File: src/rtl/cpu_pkg.sv
// Shared types and constants for the multicycle CPU memory path.
package cpu_pkg;

  localparam int WORD_W = 32;
  localparam int ADDR_W = 32;

  typedef enum logic [1:0] {
    IDLE   = 2'd0,
    ACCESS = 2'd1,
    FAULT  = 2'd2
  } mau_state_t;

  localparam logic [1:0] FLT_NONE     = 2'b00;
  localparam logic [1:0] FLT_MISALIGN = 2'b01;
  localparam logic [1:0] FLT_TIMEOUT  = 2'b10;
  localparam logic [1:0] FLT_CONFLICT = 2'b11;

  function automatic logic word_aligned(input logic [1:0] addr_lsb);
    return (addr_lsb == 2'b00);
  endfunction

endpackage

File: src/rtl/mem_access_unit_if.sv
// External memory port: request/ack handshake with address, write data and read data.
interface mem_access_unit_if #(
  parameter int ADDR_W = cpu_pkg::ADDR_W,
  parameter int DATA_W = cpu_pkg::WORD_W
) ();

  logic              mem_req;
  logic              mem_we;
  logic [ADDR_W-1:0] mem_addr;
  logic [DATA_W-1:0] mem_wdata;
  logic [DATA_W-1:0] mem_rdata;
  logic              mem_ack;

  modport master (
    output mem_req, mem_we, mem_addr, mem_wdata,
    input  mem_rdata, mem_ack
  );

  modport slave (
    input  mem_req, mem_we, mem_addr, mem_wdata,
    output mem_rdata, mem_ack
  );

endinterface

File: src/rtl/mem_access_unit_timer.sv
// Saturating wait counter; expired flags the last permitted request cycle.
module mem_wait_timer #(
  parameter int TIMEOUT = 15
) (
  input  logic clk,
  input  logic reset,
  input  logic clear,
  input  logic enable,
  output logic expired
);

  localparam int CNT_W = $clog2(TIMEOUT + 1);

  logic [CNT_W-1:0] r_cnt;

  always_ff @(posedge clk or negedge reset) begin
    if (!reset) begin
      r_cnt <= '0;
    end else if (clear) begin
      r_cnt <= '0;
    end else if (enable && (r_cnt != CNT_W'(TIMEOUT))) begin
      r_cnt <= r_cnt + CNT_W'(1);
    end
  end

  assign expired = (r_cnt == CNT_W'(TIMEOUT - 1));

endmodule

File: src/rtl/mem_access_unit.sv
// Turns controller MemRead/MemWrite/IRWrite/IorD strobes into one bounded req/ack
// memory transaction, capturing read data into IR/MDR and latching sticky faults.
module mem_access_unit #(
  parameter int ADDR_W  = cpu_pkg::ADDR_W,
  parameter int DATA_W  = cpu_pkg::WORD_W,
  parameter int TIMEOUT = 15
) (
  input  logic              clk,
  input  logic              reset,
  input  logic              MemRead,
  input  logic              MemWrite,
  input  logic              IRWrite,
  input  logic              IorD,
  input  logic [ADDR_W-1:0] pc,
  input  logic [ADDR_W-1:0] alu_out,
  input  logic [DATA_W-1:0] wdata,
  mem_access_unit_if.master mem,
  output logic [DATA_W-1:0] ir,
  output logic [DATA_W-1:0] mdr,
  output logic              busy,
  output logic              done,
  output logic [1:0]        fault_code
);

  cpu_pkg::mau_state_t r_state, w_state_next;

  logic              r_mem_req, w_req_next;
  logic              r_mem_we, w_we_next;
  logic [ADDR_W-1:0] r_mem_addr, w_addr_next;
  logic [DATA_W-1:0] r_mem_wdata, w_wdata_next;
  logic [DATA_W-1:0] r_ir, w_ir_next;
  logic [DATA_W-1:0] r_mdr, w_mdr_next;
  logic              r_busy, w_busy_next;
  logic              r_done, w_done_next;
  logic [1:0]        r_fault, w_fault_next;
  logic              r_ir_load, w_ir_load_next;
  logic              r_strobe_q;

  logic              w_strobe, w_accept, w_tmr_clear, w_tmr_enable, w_expired;
  logic [ADDR_W-1:0] w_sel_addr;

  assign w_strobe   = MemRead | MemWrite;
  // Only a fresh rising strobe starts a transaction, so a level held past done is inert.
  assign w_accept   = (r_state == cpu_pkg::IDLE) && w_strobe && !r_strobe_q;
  assign w_sel_addr = IorD ? alu_out : pc;

  mem_wait_timer #(.TIMEOUT(TIMEOUT)) u_timer (
    .clk     (clk),
    .reset   (reset),
    .clear   (w_tmr_clear),
    .enable  (w_tmr_enable),
    .expired (w_expired)
  );

  always_comb begin
    w_state_next   = r_state;
    w_req_next     = r_mem_req;
    w_we_next      = r_mem_we;
    w_addr_next    = r_mem_addr;
    w_wdata_next   = r_mem_wdata;
    w_ir_next      = r_ir;
    w_mdr_next     = r_mdr;
    w_busy_next    = r_busy;
    w_done_next    = 1'b0;
    w_fault_next   = r_fault;
    w_ir_load_next = r_ir_load;
    w_tmr_clear    = 1'b0;
    w_tmr_enable   = 1'b0;
    case (r_state)
      cpu_pkg::IDLE: begin
        if (w_accept) begin
          if (MemRead && MemWrite) begin
            w_fault_next = cpu_pkg::FLT_CONFLICT;
            w_state_next = cpu_pkg::FAULT;
          end else if (!cpu_pkg::word_aligned(w_sel_addr[1:0])) begin
            w_fault_next = cpu_pkg::FLT_MISALIGN;
            w_state_next = cpu_pkg::FAULT;
          end else begin
            w_addr_next    = w_sel_addr;
            w_we_next      = MemWrite;
            w_wdata_next   = wdata;
            w_ir_load_next = IRWrite & MemRead;
            w_req_next     = 1'b1;
            w_busy_next    = 1'b1;
            w_tmr_clear    = 1'b1;
            w_state_next   = cpu_pkg::ACCESS;
          end
        end
      end
      cpu_pkg::ACCESS: begin
        // Ack is checked first so an ack on the expiry edge still completes.
        if (mem.mem_ack) begin
          if (!r_mem_we) begin
            w_mdr_next = mem.mem_rdata;
            if (r_ir_load) begin
              w_ir_next = mem.mem_rdata;
            end
          end
          w_req_next   = 1'b0;
          w_busy_next  = 1'b0;
          w_done_next  = 1'b1;
          w_state_next = cpu_pkg::IDLE;
        end else if (w_expired) begin
          w_fault_next = cpu_pkg::FLT_TIMEOUT;
          w_req_next   = 1'b0;
          w_busy_next  = 1'b0;
          w_state_next = cpu_pkg::FAULT;
        end else begin
          w_tmr_enable = 1'b1;
        end
      end
      cpu_pkg::FAULT: begin
        w_req_next  = 1'b0;
        w_busy_next = 1'b0;
      end
      default: begin
        w_state_next = cpu_pkg::IDLE;
        w_req_next   = 1'b0;
        w_busy_next  = 1'b0;
      end
    endcase
  end

  always_ff @(posedge clk or negedge reset) begin
    if (!reset) begin
      r_state     <= cpu_pkg::IDLE;
      r_mem_req   <= 1'b0;
      r_mem_we    <= 1'b0;
      r_mem_addr  <= '0;
      r_mem_wdata <= '0;
      r_ir        <= '0;
      r_mdr       <= '0;
      r_busy      <= 1'b0;
      r_done      <= 1'b0;
      r_fault     <= cpu_pkg::FLT_NONE;
      r_ir_load   <= 1'b0;
      r_strobe_q  <= 1'b0;
    end else begin
      r_state     <= w_state_next;
      r_mem_req   <= w_req_next;
      r_mem_we    <= w_we_next;
      r_mem_addr  <= w_addr_next;
      r_mem_wdata <= w_wdata_next;
      r_ir        <= w_ir_next;
      r_mdr       <= w_mdr_next;
      r_busy      <= w_busy_next;
      r_done      <= w_done_next;
      r_fault     <= w_fault_next;
      r_ir_load   <= w_ir_load_next;
      r_strobe_q  <= w_strobe;
    end
  end

  assign mem.mem_req   = r_mem_req;
  assign mem.mem_we    = r_mem_we;
  assign mem.mem_addr  = r_mem_addr;
  assign mem.mem_wdata = r_mem_wdata;
  assign ir            = r_ir;
  assign mdr           = r_mdr;
  assign busy          = r_busy;
  assign done          = r_done;
  assign fault_code    = r_fault;

endmodule
File: src/flat_wrapper.sv
// flat-port wrapper written by rule: the top's interface ports become plain ports
module mem_access_unit_flat 
#(
  parameter int ADDR_W  = cpu_pkg::ADDR_W,
  parameter int DATA_W  = cpu_pkg::WORD_W,
  parameter int TIMEOUT = 15
)
  (clk, reset, MemRead, MemWrite, IRWrite, IorD, pc, alu_out, wdata, ir, mdr, busy, done, fault_code, mem_mem_req, mem_mem_we, mem_mem_addr, mem_mem_wdata, mem_mem_rdata, mem_mem_ack);
  mem_access_unit_if #(.ADDR_W(ADDR_W), .DATA_W(DATA_W)) mem_i ();
  input  logic clk;
  input  logic reset;
  input  logic MemRead;
  input  logic MemWrite;
  input  logic IRWrite;
  input  logic IorD;
  input  logic [ADDR_W-1:0] pc;
  input  logic [ADDR_W-1:0] alu_out;
  input  logic [DATA_W-1:0] wdata;
  output logic [DATA_W-1:0] ir;
  output logic [DATA_W-1:0] mdr;
  output logic busy;
  output logic done;
  output logic [1:0] fault_code;
  output wire logic [$bits(mem_i.mem_req)-1:0] mem_mem_req;
  output wire logic [$bits(mem_i.mem_we)-1:0] mem_mem_we;
  output wire logic [$bits(mem_i.mem_addr)-1:0] mem_mem_addr;
  output wire logic [$bits(mem_i.mem_wdata)-1:0] mem_mem_wdata;
  input wire logic [$bits(mem_i.mem_rdata)-1:0] mem_mem_rdata;
  input wire logic [$bits(mem_i.mem_ack)-1:0] mem_mem_ack;
  assign mem_mem_req = mem_i.mem_req;
  assign mem_mem_we = mem_i.mem_we;
  assign mem_mem_addr = mem_i.mem_addr;
  assign mem_mem_wdata = mem_i.mem_wdata;
  assign mem_i.mem_rdata = mem_mem_rdata;
  assign mem_i.mem_ack = mem_mem_ack;
  mem_access_unit #(.ADDR_W(ADDR_W), .DATA_W(DATA_W), .TIMEOUT(TIMEOUT)) u_core (.clk(clk), .reset(reset), .MemRead(MemRead), .MemWrite(MemWrite), .IRWrite(IRWrite), .IorD(IorD), .pc(pc), .alu_out(alu_out), .wdata(wdata), .mem(mem_i), .ir(ir), .mdr(mdr), .busy(busy), .done(done), .fault_code(fault_code));
endmodule
File: config.mk
export PLATFORM = asap7
export DESIGN_NAME = mem_access_unit_flat
export DESIGN_NICKNAME = d
export VERILOG_FILES = /design/src/rtl/cpu_pkg.sv /design/src/rtl/mem_access_unit_if.sv /design/src/rtl/mem_access_unit_timer.sv /design/src/rtl/mem_access_unit.sv /design/src/flat_wrapper.sv
export SDC_FILE = /design/constraint.sdc
export NUM_CORES = 1
export LEC_CHECK = 0
export BUFFER_PORTS_ARGS = -buffer_cell BUFx2_ASAP7_75t_R
export CORE_ASPECT_RATIO = 1.2
export CORE_MARGIN = 1
export CORE_UTILIZATION = 55
export CORNER = WC
export DETAILED_ROUTE_END_ITERATION = 10
export PLACE_DENSITY = 0.95
export SETUP_SLACK_MARGIN = 40.0
export SLEW_MARGIN = 20
export SYNTH_ARGS = -nofsm -noshare
export SYNTH_HDL_FRONTEND = slang
export SYNTH_HIERARCHICAL = 1
export SYNTH_MINIMUM_KEEP_SIZE = 0
export SYNTH_SLANG_ARGS = --single-unit
File: constraint.sdc
# times in ps, capacitances in fF
create_clock -name clk -period 750 [get_ports clk]
set_clock_uncertainty 10 [all_clocks]
set_input_delay 37.5 -clock clk [delete_from_list [all_inputs] [get_ports clk]]
set_output_delay 37.5 -clock clk [all_outputs]
set_load 1 [all_outputs]
==> results of run 1 <==
## worst max-delay path by stage
stage,endpoint,slack [ps],cells past startpoint
after global placement,u_core/mem.mem_wdata[7],176,7
after global routing,u_core/mem.mem_addr[27],65,8
after detailed placement,u_core/mem.mem_wdata[24],164,7
after floorplan,u_core/u_timer/r_cnt[1],292,9
final,u_core/mem.mem_addr[22],67,8
after CTS,u_core/mem.mem_addr[17],118,8
## where the power goes
part	internal, mW	leakage (nW)	switching, mW
Combinational	0.104	1300	0.0922
Sequential	0.207	340	0.0326
Clock	0.100	102	0.0721
## routing by layer
metal / routed length, um / GRT usage
M4: 593 / 0.0761
M2: 876 / 0.299
M3: 1750 / 0.352
M6: 0 / 0
M7: 0 / 0
M5: 257 / 0.0689
## cell families (layout without fill, tap and decap cells)
kind of cell / Yosys count / count (layout) / share of synthesized area
buffers and inverters: 216 / 782 / 0.119
AOI/OAI and AO/OA: 174 / 174 / 0.184
and+or+nand+nor: 150 / 150 / 0.139
DFF: 141 / 141 / 0.557
other: 2 / 141 / 0.000912
## worst max-delay path, cell delays in order, from the launching register on
cell	delay, ps
DFFASRHQNx1	145
NAND2x2	41
AO21x2	36
AO211x2	83
INVx2	112
OA211x2	105
BUFx2	35
AOI21x1	20
BUFx2	38
## flip-flops by register name, indices dropped and copies added (netlist names), 2 cells and up
register              cells
u_core/mem.mem_addr      32
u_core/mem.mem_wdata     32
u_core/u_timer/r_cnt      4
u_core/r_state            2
u_core/mdr               32
u_core/fault_code         2
u_core/ir                32
## final cells by class
type                            count  area [sq um]
Sequential cell                   141          53.5
Tap cell                          106          3.09
Fill cell                         530          21.8
Tie cell                          141          6.17
Timing Repair Buffer              575          43.1
Inverter                          176          7.77
Clock buffer                       24          4.52
Multi-Input combinational cell    324          31.0
Clock inverter                      7         0.642
## cell usage in the layout, fill, tap and decap left out, types with 2 or more instances in the layout
| master | n |
|---|---|
| BUFx10 | 17 |
| AO21x1 | 101 |
| TIEHIx1 | 141 |
| OAI21x1 | 2 |
| INVx2 | 3 |
| OR2x2 | 2 |
| BUFx16f | 3 |
| BUFx8 | 6 |
| INVx4 | 3 |
| BUFx2 | 567 |
| NAND2x1 | 35 |
| INVx6 | 2 |
| NOR2x1 | 33 |
| INVx3 | 3 |
| OR4x1 | 2 |
| INVx1 | 172 |
| AND2x2 | 34 |
| BUFx5 | 2 |
| OR3x1 | 3 |
| AOI21x1 | 33 |
| AOI211x1 | 3 |
| OA211x2 | 31 |
| AND3x1 | 36 |
| DFFASRHQNx1 | 141 |
## stage by stage
| step | hold WS [ps] | power (mW) | cells | utilization |
|---|---|---|---|---|
| after floorplan | -0.748 | 0.316 | 822 | - |
| after global placement | 50.6 | 0.380 | 1164 | 0.710 |
| after detailed placement | 51.1 | 0.383 | 1164 | 0.710 |
| after CTS | -39.7 | 0.579 | 1437 | 0.843 |
| after global routing | 1.50 | 0.623 | 1494 | 0.873 |
| final | 6.30 | 0.610 | 1494 | 0.873 |
==> metrics.csv, run 1 <==
stage,metric,value,unit
outcome,outcome,completed,
routing,ant_nets,0,
logic_synthesis,syn_area,95.9,sq um
setup_path,startpoint,u_core/r_state[1],
job,drv_cap,0,
setup_path,cp.required,831,ps
logic_synthesis,synthTopCellsByArea,"DFFASRHQNx1 56%, AO21x1 9.2%, INVx1 7.9%",
routing,dr.pass1.iters,4,
sta,hold_viol_final,0,
sta,fin_crit_sh,0.910,
logic_synthesis,postSynthAreaPerCell,0.140,sq um
pwr,cellPowerDensity,4080,nW/um^2
cts,numCtsBuffers,17,
sta,fin_setup_tns,0,ps
cts,clk_pin_slew_worst_paths,25,ps
global_route,grt_remaining_overflow,0,
hold_path,hold_class,in2reg,
place,place_ws,164,ps
layout,final_cell_area,150,sq um
setup_path,worstReg2RegStart,u_core/r_state[1],
setup_path,reg2reg_to,u_core/mem.mem_addr[22],
cts,clock_latency,124,ps
logic_synthesis,ys_types,29,
logic_synthesis,synth_common_cells,"174 x INVx1, 141 x DFFASRHQNx1, 101 x AO21x1, 36 x AND3x1, 35 x NAND2x1",
global_route,grt_pass1_wl,4.65,mm
sta,setup_viol,0,
sta,rsz0062_at_grt,no,
cts,ctsHtreeMaxLevel,4,
cts,clockRootBuffer,BUFx4,
floorplanning,die_x,14.1,um
place,place_area,122,sq um
setup_path,crit_arrival,764,ps
layout,nets,1511,
routing,via_per_inst,6.63,
logic_synthesis,synthFlopType,DFFASRHQNx1,
floorplanning,die-area,231,sq um
layout,num_antenna_cells,0,
setup_path,path_class,reg2reg,
floorplanning,coreArea,172,sq um
hold_path,min_delay_path_depth,5,
logic_synthesis,yosysTopAreaCell,DFFASRHQNx1,
logic_synthesis,synth_top_area_share,0.557,
cts,cts-hold-fix-buffers,242,
sta,slew_viol_final,0,
logic_synthesis,yosys_warnings,34,
global_route,grt_max_degree,97,
floorplanning,initial_core_util,0.559,
floorplanning,ios,269,
setup_path,r2r_cells,8,
cts,cts_tree,done,
sta,worst_pin_slew,262,ps
routing,vias,9901,
place,hpwl,1.63,mm
routing,drtIter0Drc,300,
floorplanning,die_y,16.5,um
setup_path,crit_path_start_kind,flop,
layout,drive_gt1_frac,0.492,
floorplanning,rows,53,
logic_synthesis,syn-instance-count,683,
logic_synthesis,synthArstFlopShare,1.00,
setup_path,crit_path_max_fanout,42,
sta,layout_min_cycle_time,683,ps
place,gp_congestion,0.597,
layout,area_growth,56.2,%
routing,drc,0,
pwr,leakagePower,1750,nW
cts,clock_path_buffers,2,
cts,cts_num_sinks,141,
pwr,ir_drop,1.53,mV
sta,max_freq,1460,MHz
sta,maxSlewHeadroom,0.182,
setup_path,regToRegSetupSlack,67,ps
logic_synthesis,synth.ff_latch_count,141,
hold_path,min_to,u_core/ir[25],
global_route,globalRouteTotalUtil,0.162,
logic_synthesis,synth_sequential_area_ratio,0.557,
place,portBuffers,268,
cts,cts_setup_buffers,0,
setup_path,critPathCaptureType,flop,
routing,wl,3.48,mm
routing,wire_per_inst,2.33,um
hold_path,worstHoldStart,mem_mem_rdata[25],
global_route,grt_pass1_vias,9014,
logic_synthesis,yosysMostFrequentCell,INVx1,
sta,fin_ws,67.2,ps
Note: power is estimated with default switching activity, not from simulation.
==> inputs of run 2 (changes only) <==
CORE_UTILIZATION = 45   (was 55)
PLACE_DENSITY = 0.84   (was 0.95)
==> metrics.csv, run 2 (same netlist as run 1, synthesis figures left out) <==
stage,metric,value,unit,change
outcome,outcome,completed,,
cts,cts_tree,done,,
setup_path,regToRegSetupSlack,177,ps,+110 ps
setup_path,crit_path_max_fanout,25,,-40%
floorplanning,initial_core_util,0.461,,-0.0980
layout,drive_gt1_frac,0.492,,unchanged
layout,fillers,851,,+61%
routing,vias,8974,,-9.4%
setup_path,crit_chain,"NAND2x2, AO21x2, AO211x2, INVx2, BUFx10, BUFx10, OA211x2, BUFx2, AOI21x1, BUFx2",,
setup_path,cp.required,829,ps,-2 ps
cts,clock_latency,121,ps,-3 ps
pwr,cellPowerDensity,3960,nW/um^2,-3.0%
sta,worst_pin_slew,233,ps,-29.0 ps
routing,drtIter0Drc,339,,+13%
sta,fin_crit_sh,0.764,,-0.147
sta,fin_ws,177,ps,+110 ps
cts,ctsHtreeMaxLevel,4,,unchanged
setup_path,critPathCaptureType,flop,,
setup_path,path_depth,10,,+2
layout,multi_input_area,31.0,sq um,unchanged
sta,fin_setup_tns,0,ps,unchanged
setup_path,cpPeakStageDelay,136,ps,-8 ps
layout,nets,1510,,-0.066%
layout,area_growth,56.1,%,about the same
routing,wire_per_inst,1.78,um,-24%
global_route,grt_max_degree,74,,-24%
setup_path,crit_buf_inv,5,,+2
routing,ant_nets,0,,unchanged
setup_path,path_class,reg2reg,,
sta,layout_min_cycle_time,573,ps,-110 ps
setup_path,reg2reg_to,u_core/mem.mem_addr[24],,
place,hpwl,1.58,mm,-3.1%
pwr,ir_drop,1.77,mV,+16%
cts,cts_num_sinks,141,,unchanged
layout,seq_area,53.5,sq um,unchanged
hold_path,hold_class,in2async,,
sta,slew_viol_final,0,,unchanged
routing,wl,2.67,mm,-23%
job,drv_cap,0,,unchanged
cts,clockRootBuffer,BUFx4,,
floorplanning,die_y,18.0,um,+9.3%
setup_path,r2r_cells,10,,+2
global_route,grt_pass1_vias,8271,,-8.2%
setup_path,slowest_stage,DFFASRHQNx1,,
routing,via_per_inst,5.97,,-10%
sta,hold_viol_final,0,,unchanged
setup_path,crit_family,buffers and inverters,,
place,portBuffers,268,,unchanged
cts,clk_pin_slew_worst_paths,25,ps,about the same
cts,clock_path_buffers,2,,unchanged
routing,dr.pass1.iters,4,,unchanged
setup_path,crit_arrival,652,ps,-112 ps
floorplanning,die-area,276,sq um,+19%
floorplanning,coreArea,208,sq um,+21%
routing,drc,0,,unchanged
layout,final_common_cell,BUFx2,,
floorplanning,ios,269,,unchanged
place,gp_congestion,0.568,,-4.9%
setup_path,crit_path_start_kind,flop,,
global_route,grt_pass1_wl,3.93,mm,-16%
sta,setup_viol,0,,unchanged
setup_path,worstReg2RegStart,u_core/r_state[1],,
global_route,globalRouteTotalUtil,0.110,,-0.0521
floorplanning,rows,58,,+9.4%
place,place_ws,187,ps,+22.7 ps
global_route,grt_remaining_overflow,0,,unchanged
layout,num_antenna_cells,0,,unchanged
sta,max_freq,1750,MHz,+19%
sta,rsz0062_at_grt,no,,
floorplanning,die_x,15.3,um,+9.1%
layout,layout_common_cells,"567 x BUFx2, 172 x INVx1, 141 x DFFASRHQNx1, 141 x TIEHIx1, 101 x AO21x1",,
cts,numCtsBuffers,17,,unchanged
pwr,leakagePower,1720,nW,-1.4%
sta,maxSlewHeadroom,0.272,,+0.0908
-- run 2: cell count changes in the layout (fill, tap and decap cells not counted), sizes merged --
cell     before  now
BUF         599  596
CKINVDC       0    2
INV         183  184
-- run 2: through the flow --
| stage | instance area (sq um) | hold WS, ps | total power [mW] | utilization | instances |
|---|---|---|---|---|---|
| finish | 150 | 2.31 | 0.592 | 0.720 | 1504 |
| global placement | 122 | 52.9 | 0.380 | 0.586 | 1172 |
| floorplan | 102 | -0.748 | 0.316 | - | 822 |
| global route | 150 | 0.0157 | 0.611 | 0.720 | 1504 |
| detailed placement | 122 | 53.5 | 0.383 | 0.586 | 1172 |
| CTS | 145 | -41.3 | 0.579 | 0.699 | 1449 |
-- run 2: layer usage --
layer | track usage | share of wire | routed length, um
M7 | 0 | 0 | 0
M6 | 0 | 0 | 0
M5 | 0.0341 | 0.040 | 107
M4 | 0.0543 | 0.15 | 403
M3 | 0.226 | 0.51 | 1370
M2 | 0.226 | 0.30 | 792
-- run 2: report_power, final --
part | leakage, nW | switching (mW) | total, mW | internal, mW
registers | 340 | 0.0286 | 0.236 | 0.207
logic | 1280 | 0.0834 | 0.188 | 0.103
clock network | 101 | 0.0718 | 0.168 | 0.0958
total | 1720 | 0.184 | 0.592 | 0.407
-- run 2: tightest hold or removal path, cell delays in order --
cell and delay (ps):
BUFx2 19, BUFx2 22, BUFx2 24, BUFx6f 22
BUFx8 59
-- run 2: cell type report --
type / instances / area share
tie: 141 / 0.0412
multi-input combinational: 324 / 0.207
clock buffer: 22 / 0.0280
sequential: 141 / 0.357
timing repair buffer: 574 / 0.283
tap: 116 / 0.0226
clock inverter: 10 / 0.00896
inverter: 176 / 0.0519
-- run 2: worst max-delay path by stage --
stage	startpoint	endpoint	slack [ps]
2_1_floorplan	u_core/u_timer/r_cnt[0]	u_core/u_timer/r_cnt[1]	292
3_3_place_gp	u_core/r_state[1]	u_core/mem.mem_wdata[30]	190
3_5_place_dp	u_core/r_state[1]	u_core/mem.mem_wdata[28]	187
4_1_cts	u_core/r_state[1]	u_core/mem.mem_addr[28]	179
5_1_grt	u_core/r_state[0]	u_core/mdr[10]	163
6_report	u_core/r_state[1]	u_core/mem.mem_addr[24]	177
-- run 2: repair_timing --
action                    CTS  global route
setup buffers               0             0
hold buffers              245            53
hold endpoints to repair  207            17
==> inputs of run 3 (changes only) <==
PLACE_DENSITY = 0.86   (was 0.84)
clock period = 510 ps   (was 750 ps; I/O delays follow)
==> metrics.csv, run 3 (same netlist as run 1, synthesis figures left out) <==
stage,metric,value,unit,change
setup_path,r2r_cells,8,,-2
sta,max_freq,2070,MHz,+19%
routing,drc,0,,unchanged
sta,slew_viol_final,0,,unchanged
cts,clockRootBuffer,BUFx4,,
floorplanning,rows,58,,unchanged
global_route,grt_pass1_vias,8617,,+4.2%
routing,drtIter0Drc,360,,+6.2%
pwr,cellPowerDensity,5470,nW/um^2,+38%
routing,vias,9947,,+11%
place,gp_congestion,0.569,,+0.16%
routing,wire_per_inst,2.00,um,+12%
cts,cts_num_sinks,141,,unchanged
floorplanning,ios,269,,unchanged
setup_path,cp.required,584,ps,-246 ps
global_route,grt_remaining_overflow,0,,unchanged
setup_path,regToRegSetupSlack,27,ps,-150 ps
routing,ant_nets,0,,unchanged
cts,cts_tree,done,,
sta,hold_viol_final,0,,unchanged
cts,clock_latency,123,ps,about the same
hold_path,hold_class,in2reg,,
routing,dr_wl_m4,492,um,+22%
pwr,leakagePower,1850,nW,+7.7%
layout,drive_gt1_frac,0.533,,+0.0410
layout,final_common_cell,BUFx2,,
routing,dr.pass1.iters,4,,unchanged
sta,worst_pin_slew,205,ps,-27.8 ps
floorplanning,coreArea,208,sq um,unchanged
setup_path,worstReg2RegStart,u_core/r_state[0],,
sta,setup_viol,0,,unchanged
cts,numCtsBuffers,17,,unchanged
sta,fin_crit_sh,0.947,,+0.184
cts,ctsHtreeMaxLevel,4,,unchanged
cts,clock_path_buffers,2,,unchanged
place,portBuffers,268,,unchanged
floorplanning,die_x,15.3,um,unchanged
hold_path,min_delay_path_depth,5,,
layout,area_growth,65.6,%,
floorplanning,initial_core_util,0.461,,unchanged
job,drv_cap,0,,unchanged
setup_path,cpPeakStageDelay,125,ps,-11 ps
setup_path,critPathCaptureType,flop,,
sta,layout_min_cycle_time,483,ps,-89.5 ps
floorplanning,die_y,18.0,um,unchanged
hold_path,worstHoldStart,wdata[1],,
layout,num_antenna_cells,0,,unchanged
setup_path,crit_chain,"NAND2x2, AO21x2, AO211x2, INVx2, BUFx10, OA211x2, BUFx2, AOI21x1",,
routing,via_per_inst,6.12,,+2.5%
routing,wl_m2,893,um,+13%
outcome,outcome,completed,,
layout,layout_common_cells,"683 x BUFx2, 172 x INVx1, 141 x DFFASRHQNx1, 141 x TIEHIx1, 101 x AO21x1",,
layout,nets,1632,,+8.1%
setup_path,path_class,reg2reg,,
sta,rsz0062_at_grt,yes,,
floorplanning,die-area,276,sq um,unchanged
setup_path,crit_arrival,557,ps,-95 ps
routing,wl,3.25,mm,+22%
setup_path,slowest_stage,DFFASRHQNx1,,
global_route,globalRouteTotalUtil,0.116,,+0.00618
pwr,ir_drop,2.31,mV,+30%
setup_path,crit_path_start_kind,flop,,
sta,maxSlewHeadroom,0.359,,+0.0867
setup_path,reg2reg_to,u_core/mem.mem_addr[19],,
global_route,grt_max_degree,67,,-9.5%
routing,wl_m3,1.70,mm,+24%
setup_path,crit_family,compound AO/OA/AOI/OAI gates,,
sta,holdWs,5.56,ps,+3.24 ps
sta,fin_setup_tns,0,ps,unchanged
setup_path,crit_path_max_fanout,44,,+76%
hold_path,min_to,u_core/mem.mem_wdata[1],,
place,hpwl,1.65,mm,+4.4%
global_route,grt_pass1_wl,4.09,mm,+4.2%
setup_path,crit_buf_inv,3,,-2
cts,clk_pin_slew_worst_paths,25,ps,about the same
## run 3: cell types whose count changed in the layout (fill, tap and decap cells not counted), sizes merged
| cell | before | now |
|---|---|---|
| BUF | 596 | 714 |
| INV | 184 | 187 |
| CKINVDC | 2 | 3 |
## run 3: per-stage QoR
stage / cells / setup WS (ps) / instance area, sq um / utilization / total power, mW
finish: 1626 / 26.8 / 159 / 0.763 / 0.868
global route: 1626 / 20.4 / 159 / 0.763 / 0.892
CTS: 1458 / 50.2 / 146 / 0.704 / 0.832
detailed placement: 1182 / 64.1 / 123 / 0.592 / 0.566
global placement: 1182 / 68.2 / 123 / 0.592 / 0.561
floorplan: 822 / 52.5 / 102 / - / 0.464
## run 3: power by group
part           internal [mW]  total [mW]  leakage [nW]  switching (mW)
Sequential             0.305       0.348           340          0.0426
Combinational          0.148       0.280          1420           0.130
Clock                  0.127       0.241          95.4           0.114
Total                  0.580       0.868          1850           0.287
## run 3: what timing repair did
| item | CTS | global route |
|---|---|---|
| hold buffers | 244 | 166 |
| setup buffers | 0 | 2 |
| hold endpoints to repair | 201 | 43 |
| endpoints found under the setup margin | 0 | 16 |
## run 3: how the worst max path moves through the flow
stage | from | to | slack (ps) | cells after the start
2_1_floorplan | u_core/u_timer/r_cnt[0] | u_core/u_timer/r_cnt[1] | 52 | 9
3_3_place_gp | u_core/r_state[0] | u_core/ir[23] | 68 | 6
3_5_place_dp | u_core/r_state[0] | u_core/ir[27] | 64 | 6
4_1_cts | u_core/r_state[0] | u_core/r_ir_load | 50 | 9
5_1_grt | u_core/r_state[0] | u_core/mem.mem_addr[19] | 20 | 8
6_report | u_core/r_state[0] | u_core/mem.mem_addr[19] | 27 | 8
## run 3: area by class of cell
type	instances	area (sq um)
clock buffers	18	3.57
clock inverters	14	1.94
fillers	753	49.2
inverters	176	7.79
multi-input cells	324	31.0
flip-flops and latches	141	53.5
well taps	116	3.38
tie cells	141	6.17
repair buffers	696	51.5
## run 3: tightest hold or removal path: cells and delay by family
family,cells,cell delay [ps]
AND/OR/NAND/NOR,1,29
AO/OA/AOI/OAI,1,29
buffers and inverters,3,75
## run 3: layer usage
metal  up-vias  share of wire  GRT usage
M1        3589              -          -
M2        5096           0.27      0.221
M3        1080           0.52      0.242
M4         182           0.15     0.0669
M5           0          0.051     0.0411
M6           0              0          0
M7           -              0          0
